[src/rtl/tt_um_hoene_parallel2serial.sv]
// tt_um_hoene_parallel2serial: parallel-to-serial frame transmitter, LSB first
// Parameters: WIDTH bits per frame, DIV clk cycles per transmitted bit (1..255).
// Ports:
//   clk       rising-edge clock
//   rst_n     asynchronous active-low reset
//   in_word   parallel word, sampled on an accepted handshake
//   in_valid  in_word is valid
//   in_ready  high while IDLE; a word is accepted when in_valid is also high
//   out_data  serial bit, held for a full bit period, 0 outside SHIFT
//   out_clk   one-cycle shift strobe at the end of each bit period
//   out_store one-cycle latch strobe after the last bit
//   busy      high in every state except IDLE
module tt_um_hoene_parallel2serial #(
  parameter int WIDTH = 30,
  parameter int DIV = 4
) (
  input  logic             clk,
  input  logic             rst_n,
  input  logic [WIDTH-1:0] in_word,
  input  logic             in_valid,
  output logic             in_ready,
  output logic             out_data,
  output logic             out_clk,
  output logic             out_store,
  output logic             busy
);
  localparam int BW = (WIDTH > 1) ? $clog2(WIDTH) : 1;
  localparam logic [BW-1:0] LAST_BIT = BW'(WIDTH - 1);
  localparam logic [7:0] LAST_DIV = 8'(DIV - 1);
  typedef enum logic [1:0] {IDLE, SHIFT, STORE} state_t;
  state_t state;
  logic [WIDTH-1:0] shreg;
  logic [BW-1:0] bit_cnt;
  logic [7:0] div_cnt;
  logic strobe;
  assign strobe = (state == SHIFT) && (div_cnt == LAST_DIV);
  assign in_ready = state == IDLE;
  assign busy = state != IDLE;
  assign out_clk = strobe;
  assign out_store = state == STORE;
  // out_data only moves on the strobe edge, so it is stable across the whole bit period
  assign out_data = (state == SHIFT) && shreg[0];
  always_ff @(posedge clk or negedge rst_n) begin
    if (!rst_n) begin
      state <= IDLE;
      shreg <= '0;
      bit_cnt <= '0;
      div_cnt <= '0;
    end else begin
      case (state)
        IDLE: if (in_valid) begin
          shreg <= in_word;
          bit_cnt <= '0;
          div_cnt <= '0;
          state <= SHIFT;
        end
        SHIFT: if (strobe) begin
          div_cnt <= '0;
          shreg <= shreg >> 1;
          // bit_cnt wraps on the last bit so it never exceeds WIDTH-1
          bit_cnt <= (bit_cnt == LAST_BIT) ? '0 : bit_cnt + BW'(1);
          state <= (bit_cnt == LAST_BIT) ? STORE : SHIFT;
        end else begin
          div_cnt <= div_cnt + 8'd1;
        end
        STORE: state <= IDLE;
        default: state <= IDLE;
      endcase
    end
  end
endmodule

[config.mk]
export PLATFORM = ihp-sg13g2
export DESIGN_NAME = tt_um_hoene_parallel2serial
export DESIGN_NICKNAME = d
export VERILOG_FILES = /design/src/rtl/tt_um_hoene_parallel2serial.sv
export SDC_FILE = /design/constraint.sdc
export NUM_CORES = 1
export LEC_CHECK = 0
export BUFFER_PORTS_ARGS = -buffer_cell sg13g2_buf_2
export CORE_UTILIZATION = 56
export DETAILED_ROUTE_END_ITERATION = 6
export GPL_TIMING_DRIVEN = 0
export PLACE_DENSITY = 0.81
export SKIP_CTS_REPAIR_TIMING = 1
export SLEW_MARGIN = 10
export SYNTH_ARGS = -nofsm -noshare
export SYNTH_HDL_FRONTEND = slang
export SYNTH_SLANG_ARGS = --single-unit
[constraint.sdc]
create_clock -name clk -period 2 [get_ports clk]
set_input_delay 0.3 -clock clk [delete_from_list [all_inputs] [get_ports clk]]
set_output_delay 0.3 -clock clk [all_outputs]
set_load 0.01 [all_outputs]
* After elaboration in Yosys (flattened, before gate mapping) *
Cells that the tools add are included.
W data, S select, Z words.

word-level totals
  bits in latches = 0
  bits of input ports = 33
  bits in writable memories = 0
  memories = 0
  output and inout bits = 5
  register bits = 45
  bits in read-only memories = 0

cells by class
  shifts and indexed selects = 0
  equal/unequal tests = 6
  div/mod/pow operators = 0
  magnitude comparators = 0
  multipliers = 0
  bitwise gates (word level) = 0
  reductions and logical operators = 8
  mux-type cells = 14
  add/sub/neg operators = 2

operators with widths
  kind                   number
  $mux W30               2
  $pmux W30 S2           1
  $mux W8                2
  $pmux W8 S2            1
  $mux W5                3
  $pmux W5 S2            1
  $add A8 B1 Y8 const B  1
  $eq A8 B2 Y1 const B   1
  $mux W2                3
  $add A5 B1 Y5 const B  1
  $eq A5 B5 Y1 const B   1
  $ne A2 B2 Y1 const B   2
  $pmux W2 S2            1
  $reduce_and A2 Y1      2
  $reduce_bool A2 Y1     2
  $reduce_and A3 Y1      1
  $eq A2 B1 Y1 const B   1
  $eq A2 B2 Y1 const B   1
  $logic_and A1 B1 Y1    2
  $logic_not A2 Y1       1

* Depth between registers and ports, before layout *
Gate-level depths: netlist of run 1.

  depth in word-level cells = 4
  gate-level depth with buffers = 6

* Worst setup path before layout of run 1 *
No wires, ideal clock.

  path kind = register -> register
  start point = register state[0]
  end point = register shreg[0]
  setup time = 0.122 ns
  path slack = 0.938 ns
  arrival = 0.940 ns
  cell stages (with the launch flop) = 7
  path through = dfrbpq_1 nor2b_2 nand4_1 buf_4 nand2_2 buf_8 mux2_1

between the ends
  cells in the longest elaborated chain, start to end = 4

RTL lines
  element                      RTL line  text
  start, declared              31        state_t state;
  start signal, assigned       62        state <= (bit_cnt == LAST_BIT) ? STORE : SHIFT;
  $eq A2 B1 Y1                 36, 50
  $logic_and A1 B1 Y1          36        assign strobe = (state == SHIFT) && (div_cnt == LAST_DIV);
  $ne A2 B2 Y1 (no line)       -
  $reduce_and A3 Y1 (no line)  -
  end signal, assigned         52        shreg <= in_word;
  end signal, assigned         59        shreg <= shreg >> 1;
  end, declared                32        logic [WIDTH-1:0] shreg;

Several ways; a longest one is shown, not always the timed one.
A chain may end at the register's enable or synchronous reset.

* Worst setup path in the final report of run 1 *
  start point = register state[0]
  end point = register shreg[4]

The elaborated chain is that of the path after synthesis.

==> metrics.md, run 1 <==
| Metric | Value |
|---|---|
| Count of clock tree sinks | 45 |
| Dpl cells | 242 |
| IO Count | 38 |
| Primary FF master, synth | dfrbpq_1 |
| Synthesized cell area | 4150 um^2 |
| Final ANT Viol Nets | 0 |
| Fin nets | 286 |
| Pleak | 178 nW |
| Hpwl dp | 4950 um |
| Grt ovf | 0 |
| CP endpoint kind | flip-flop |
| Synthesis warning total | 1 |
| Antenna violations before repair | 0 |
| I/O Buffers | 37 |
| Max-fanout violation count | 0 |
| Slew @ Worst Pin | around 0.23 ns |
| Filler cell count | roughly 340 |
| GRT Overall Usage | under 10% |
| 1st-iter DRT viols | 58 |
| WS Path Type | reg -> reg |
| Vias in the first global route | 1693 |
| Tightest Hold Check Type | in -> reg |
| Share of layout cells above drive strength 1 | 24.0% |
| Share of total power in the clock network | 22.8% |
| H-tree levels | 3 |
| Post-synthesis net count | 225 |
| Peak Freq | 668 MHz |
| Post-synthesis sequential area ratio | 53.1% |
| DRC | 0 |
| Layout area overhead | 13.9% |
| Sequential Power Share | between 70% and 80% |
| Status | complete, no violations |
| Unrepaired setup endpoints after global routing | false |
| P_sw | 207 uW |
| Yosys top cell by area | dfrbpq_1 |
| Final WL | 6260 um |
| Total of max-cap violations | 0 |
| Final Critical Period | 1.50 ns |
| Switching part of the total | between 10% and 20% |
| Post-Syn Instances | 192 |
| Critical Path AT | 1.61 ns |
| Synth top cells by count | 58 x mux2_1, 45 x dfrbpq_1, 12 x inv_1 |
| Synthesized area per cell | ~22 um^2 |
| Root Driver | buf_4 |
| Total negative slack | 0 ns |
| Worst slew margin | 90.7% |
| Yosys reg bits | 45 |
| CP peak stage delay | 0.27 ns |
| Pin count of the biggest net entering global routing | 9 |
| CTS buffer count | 9 |
| GPL Wtd Cong | 0.480 |
| Longest Clk Path Bufs | 2 |
| Final Power | 1.57 mW |
| Clock Pin Slew Worst Setup and Hold Paths | roughly 0.050 ns |
| Final worst slack | 0.503 ns |
| Core Region | 7110 um^2 |
| 1st-pass router iterations | 4 |
| Multi-input gate area | about 1800 um^2 |
| Max Slew Vio Count | 0 |
| Tapcell Cnt | 0 |
| Global-route wire length before repair | slightly above 10000 um |
| DIE AREA | 14700 um^2 |
| Crit-path slowest cell | dfrbpq_1 |
| Initial Util | 58.4% |
| Register area | between 2000 and 2500 um^2 |
| DR WL/cell | 24.6 um |
| Max IR drop VDD | 0.00236 V |
| Startpoint Class | flip-flop |
| Setup Skew | 0.00430 ns |
| Antenna cell count | 0 |
| Final Non-Filler Cells | roughly 250 |
| Dpl ws | slightly above 0.5 ns |
| Final period util | 74.9% |
| Netlist cell types | 29 |
| Power per Cell Area | ~330 nW/um^2 |
| Setup violators final | 0 |
| Row Count | 22 |
| Top-count cell post-synth | mux2_1 |
| Top cells by area, synth | dfrbpq_1 53%, mux2_1 25%, o21ai_1 2.4% |
| Via density per instance | 6.09 |
| Final Hold Viols | 0 |
| Crit-path cells | nor2b_2 > nand4_1 > buf_4 > nand2_2 > buf_8 > buf_1 > mux2_1 |
| CTS tree | done |
| Final core utilization | 66.5% |
| Die width | 121 um |
| Worst EP required | 2.11 ns |
| Crit Path Max Fanout | 8 |
| Combinational power share | 2.3% |
| Worst-Skew Late Latency | 0.23 ns |
| Post-synth top area share | roughly 53% |
| Die Y | 121 um |
| Vias after detailed routing | 1547 |
| Int Pwr | 1.37 mW |
[through the flow]
stage	instance area [um^2]	hold WS, ns
final	4730	0.255
after global placement	4490	0.294
after global routing	4730	0.252
after floorplan	4150	0.281
after detailed placement	4580	0.308
after CTS	4730	0.246
[layer usage]
metal	track usage [%]	wire, um	up-vias	share of wire [%]
Metal2	15.3	3310	686	53
Metal4	0	63	0	1.0
Metal1	-	-	842	-
Metal5	0	0	-	0
Metal3	10.3	2880	19	46
[cells by family after synthesis]
group                     count (synthesis)  synth area share (%)
muxes                                    60                  26.3
AOI/OAI and AO/OA                        19                  4.32
buffers and inverters                    20                  4.63
DFF                                      45                  53.1
xor gates and xnor gates                  3                  1.05
and+or+nand+nor                          45                  10.6
[worst max-delay path, delay by kind of cell, from the launching register on]
| family | cells | cell delay (ns) |
|---|---|---|
| buf+inv | 3 | 0.45 |
| flops | 1 | 0.27 |
| mux | 1 | 0.22 |
| simple gates | 3 | 0.44 |
[final timing paths]
check | start | end | slack [ns] | cells after the start
min reg2reg | shreg[15]$_DFFE_PN0P_ | shreg[15]$_DFFE_PN0P_ | 0.32 | 1
max in group asynchronous | rst_n | div_cnt[3]$_DFFE_PN0P_ | 1.28 | 3
max | state[0]$_DFFE_PN0P_ | shreg[4]$_DFFE_PN0P_ | 0.50 | 7
min in group asynchronous | rst_n | shreg[29]$_DFFE_PN0P_ | 0.41 | 2
min | in_word[29] | shreg[29]$_DFFE_PN0P_ | 0.25 | 3
max reg2reg | state[0]$_DFFE_PN0P_ | shreg[4]$_DFFE_PN0P_ | 0.50 | 7
[cell usage in the layout (no fill, tap or decap), drive strengths merged, types with 2 or more instances in the layout]
cell,synthesis,final
a21oi,4,4
nor2b,2,2
nand3b,2,2
nand4,5,5
o21ai,11,11
nand3,8,8
and2,3,3
inv,12,15
nand2,10,10
nor2,7,7
buf,8,67
and3,2,2
dfrbpq,45,45
xor2,2,2
mux2,60,60
a22oi,4,4
[power by group through the flow]
| stage | sequential (mW) | combinational [mW] | clock, mW |
|---|---|---|---|
| 2_1_floorplan | 1.19 | 0.0000266 | 0 |
| 3_3_place_gp | 1.19 | 0.0327 | 0 |
| 3_5_place_dp | 1.19 | 0.0361 | 0 |
| 4_1_cts | 1.18 | 0.0362 | 0.367 |
| 5_1_grt | 1.18 | 0.0394 | 0.399 |
| 6_report | 1.18 | 0.0356 | 0.359 |
[cell type report]
class / count / area share [%]
inverters: 12 / 1.38
repair buffers: 50 / 9.09
multi-input cells: 127 / 37.1
plain buffers: 8 / 2.69
clock inverters: 3 / 0.345
flip-flops and latches: 45 / 46.6
clock buffers: 9 / 2.76
[registers in the layout, indices dropped and copies added, names as in the netlist]
signal and flops:
state 2, bit_cnt 5, shreg 30, div_cnt 8
(Power assumes the default switching activity.)
==> inputs of run 2 (changes only) <==
Settings changed: CORE_ASPECT_RATIO from default to 0.5, CORE_UTILIZATION 56 to 51, PLACE_DENSITY 0.81 to 0.77.
Clock period 2 ns to 1.3 ns, I/O delays scaled along.
==> metrics.md, run 2 (synthesized netlist as in run 1, its figures left out) <==
| Metric | Value |
|---|---|
| Longest Clk Path Bufs | 2 (unchanged) |
| Number of flip-flops in the largest register | 30 (unchanged) |
| Final Non-Filler Cells | 271 (was 254) |
| Filler cell count | 367 (was 342) |
| Antenna cell count | 0 (unchanged) |
| Max IR drop VDD | 0.00359 V (was 0.00236 V) |
| I/O Buffers | 37 (unchanged) |
| Via density per instance | 6.23 (was 6.09) |
| CP endpoint kind | flip-flop (unchanged) |
| Count of clock tree sinks | 45 (unchanged) |
| CTS buffer count | 9 (unchanged) |
| Max Slew Vio Count | 0 (unchanged) |
| Worst slew margin | 90.5% (was 90.7%) |
| DIE AREA | 16100 um^2 (was 14700 um^2) |
| Dpl ws | -0.164 ns (was 0.517 ns) |
| Die Y | 98.8 um (was 121 um) |
| Final WL | 7000 um (was 6260 um) |
| Final worst slack | 0.0655 ns (was 0.503 ns) |
| Initial Util | 54.0% (was 58.4%) |
| Crit Path Max Fanout | 8 (unchanged) |
| Antenna violations before repair | 0 (unchanged) |
| Row Count | 16 (was 22) |
| Worst-Skew Late Latency | 0.23 ns (about the same) |
| Post-placement cell area | 4580 um^2 (unchanged) |
| Status | complete, no violations (unchanged) |
| Layout area overhead | 17.7% (was 13.9%) |
| Final period util | 95.0% (was 74.9%) |
| Final ANT Viol Nets | 0 (unchanged) |
| Grt ovf | 0 (unchanged) |
| Power per Cell Area | 498 nW/um^2 (was 333 nW/um^2) |
| Final Critical Period | 1.23 ns (was 1.50 ns) |
| DR WL/cell | 25.8 um (was 24.6 um) |
| Total of max-cap violations | 0 (unchanged) |
| Vias in the first global route | 1797 (was 1693) |
| Tapcell Cnt | 0 (unchanged) |
| Fin nets | 303 (was 286) |
| Final Power | 2.43 mW (was 1.57 mW) |
| Root Driver | buf_4 (unchanged) |
| CTS tree | done (unchanged) |
| Final core utilization | 63.5% (was 66.5%) |
| Worst EP required | 1.41 ns (was 2.11 ns) |
| Share of layout cells above drive strength 1 | 25.8% (was 24.0%) |
| H-tree levels | 3 (unchanged) |
| Commonest non-fill, non-tap cell in the layout | mux2_1 (unchanged) |
| Setup Skew | 0.00376 ns (was 0.00430 ns) |
| GRT Overall Usage | 6.37% (was 6.26%) |
| Die width | 163 um (was 121 um) |
| Pleak | 209 nW (was 178 nW) |
| Startpoint Class | flip-flop (unchanged) |
| Core Region | 7690 um^2 (was 7110 um^2) |
| Vias after detailed routing | 1687 (was 1547) |
| Tightest Hold Check Type | in -> reg (unchanged) |
| Max-fanout violation count | 0 (unchanged) |
| Largest Register | shreg (unchanged) |
| Most frequent cells in the layout | 58 x mux2_1, 43 x dfrbpq_1, 41 x buf_2, 26 x buf_1 (was 58 x mux2_1, 45 x dfrbpq_1, 40 x buf_2, 15 x inv_1, 13 x buf_1) |
| Global-route wire length before repair | 11200 um (was 10100 um) |
| Regs by FF count | shreg x30, div_cnt x8, bit_cnt x5 (unchanged) |
| Final Hold Viols | 0 (unchanged) |
| Hpwl dp | 5030 um (was 4950 um) |
| DRC | 0 (unchanged) |
| IO Count | 38 (unchanged) |
| GPL Wtd Cong | 0.487 (was 0.480) |
| 1st-pass router iterations | 4 (unchanged) |
| Clock Pin Slew Worst Setup and Hold Paths | 0.05 ns (about the same) |
| Fin area | 4890 um^2 (was 4730 um^2) |
| Critical Path AT | 1.35 ns (was 1.61 ns) |
| Pin count of the biggest net entering global routing | 9 (unchanged) |
| Setup violators final | 0 (unchanged) |
| Slew @ Worst Pin | 0.238 ns (was 0.233 ns) |
| Dpl cells | 242 (unchanged) |
| Peak Freq | 810 MHz (was 668 MHz) |
| WS Path Type | reg -> reg (unchanged) |
| 1st-iter DRT viols | 92 (was 58) |
## run 2: cell types whose count changed in the layout (fill, tap and decap cells not counted), moves of 2 or more
cell	previous run	this run
buf_1	13	26
dfrbpq_2	0	2
dfrbpq_1	45	43
buf_4	11	14
## run 2: critical path: stages, from the launching register on
cell      delay, ns
dfrbpq_1       0.22
nor4_2         0.16
nand4_1        0.12
buf_4          0.12
nand2_2        0.09
buf_8          0.11
buf_4          0.12
mux2_1         0.17
## run 2: metal layers
| metal | vias up | share of wire, % | global-route usage, % | wire length (um) |
|---|---|---|---|---|
| Metal4 | 0 | 2.9 | 0.179 | 204 |
| Metal3 | 35 | 42 | 9.89 | 2950 |
| Metal2 | 778 | 55 | 16.3 | 3840 |
| Metal1 | 874 | - | - | - |
| Metal5 | - | 0 | 0 | 0 |
## run 2: report_power, final
group	switching [mW]	internal, mW
Clock	0.303	0.261
Combinational	0.0282	0.0271
Sequential	0	1.81
## run 2: worst paths after layout
path                       slack (ns)                endpoint  cells after the start              startpoint
setup / recovery                 0.07    shreg[9]$_DFFE_PN0P_                      7  div_cnt[6]$_DFFE_PN0P_
max in group asynchronous        0.64  bit_cnt[2]$_DFFE_PN0P_                      3                   rst_n
min in group asynchronous        0.33    shreg[9]$_DFFE_PN0P_                      2                   rst_n
hold reg to reg                  0.32   shreg[29]$_DFFE_PN0P_                      2   shreg[29]$_DFFE_PN0P_
setup reg to reg                 0.07    shreg[9]$_DFFE_PN0P_                      7  div_cnt[6]$_DFFE_PN0P_
hold / removal                   0.14  div_cnt[5]$_DFFE_PN0P_                      2                in_valid
## run 2: layout make-up
class / count / area [um^2] / area share, %
Sequential cell: 45 / 2210 / 45.2
Multi-Input combinational cell: 127 / 1760 / 36.0
Timing Repair Buffer: 67 / 577 / 11.8
Clock buffer: 9 / 131 / 2.67
Buffer: 8 / 127 / 2.60
Inverter: 12 / 67.1 / 1.37
Clock inverter: 3 / 16.3 / 0.334
## run 2: per-stage QoR
| stage | hold WS [ns] | setup TNS [ns] |
|---|---|---|
| finish | 0.141 | 0 |
| global placement | 0.293 | 0 |
| floorplan | 0.267 | 0 |
| CTS | 0.132 | -4.02 |
| global route | 0.126 | -0.0236 |
| detailed placement | 0.303 | -3.30 |
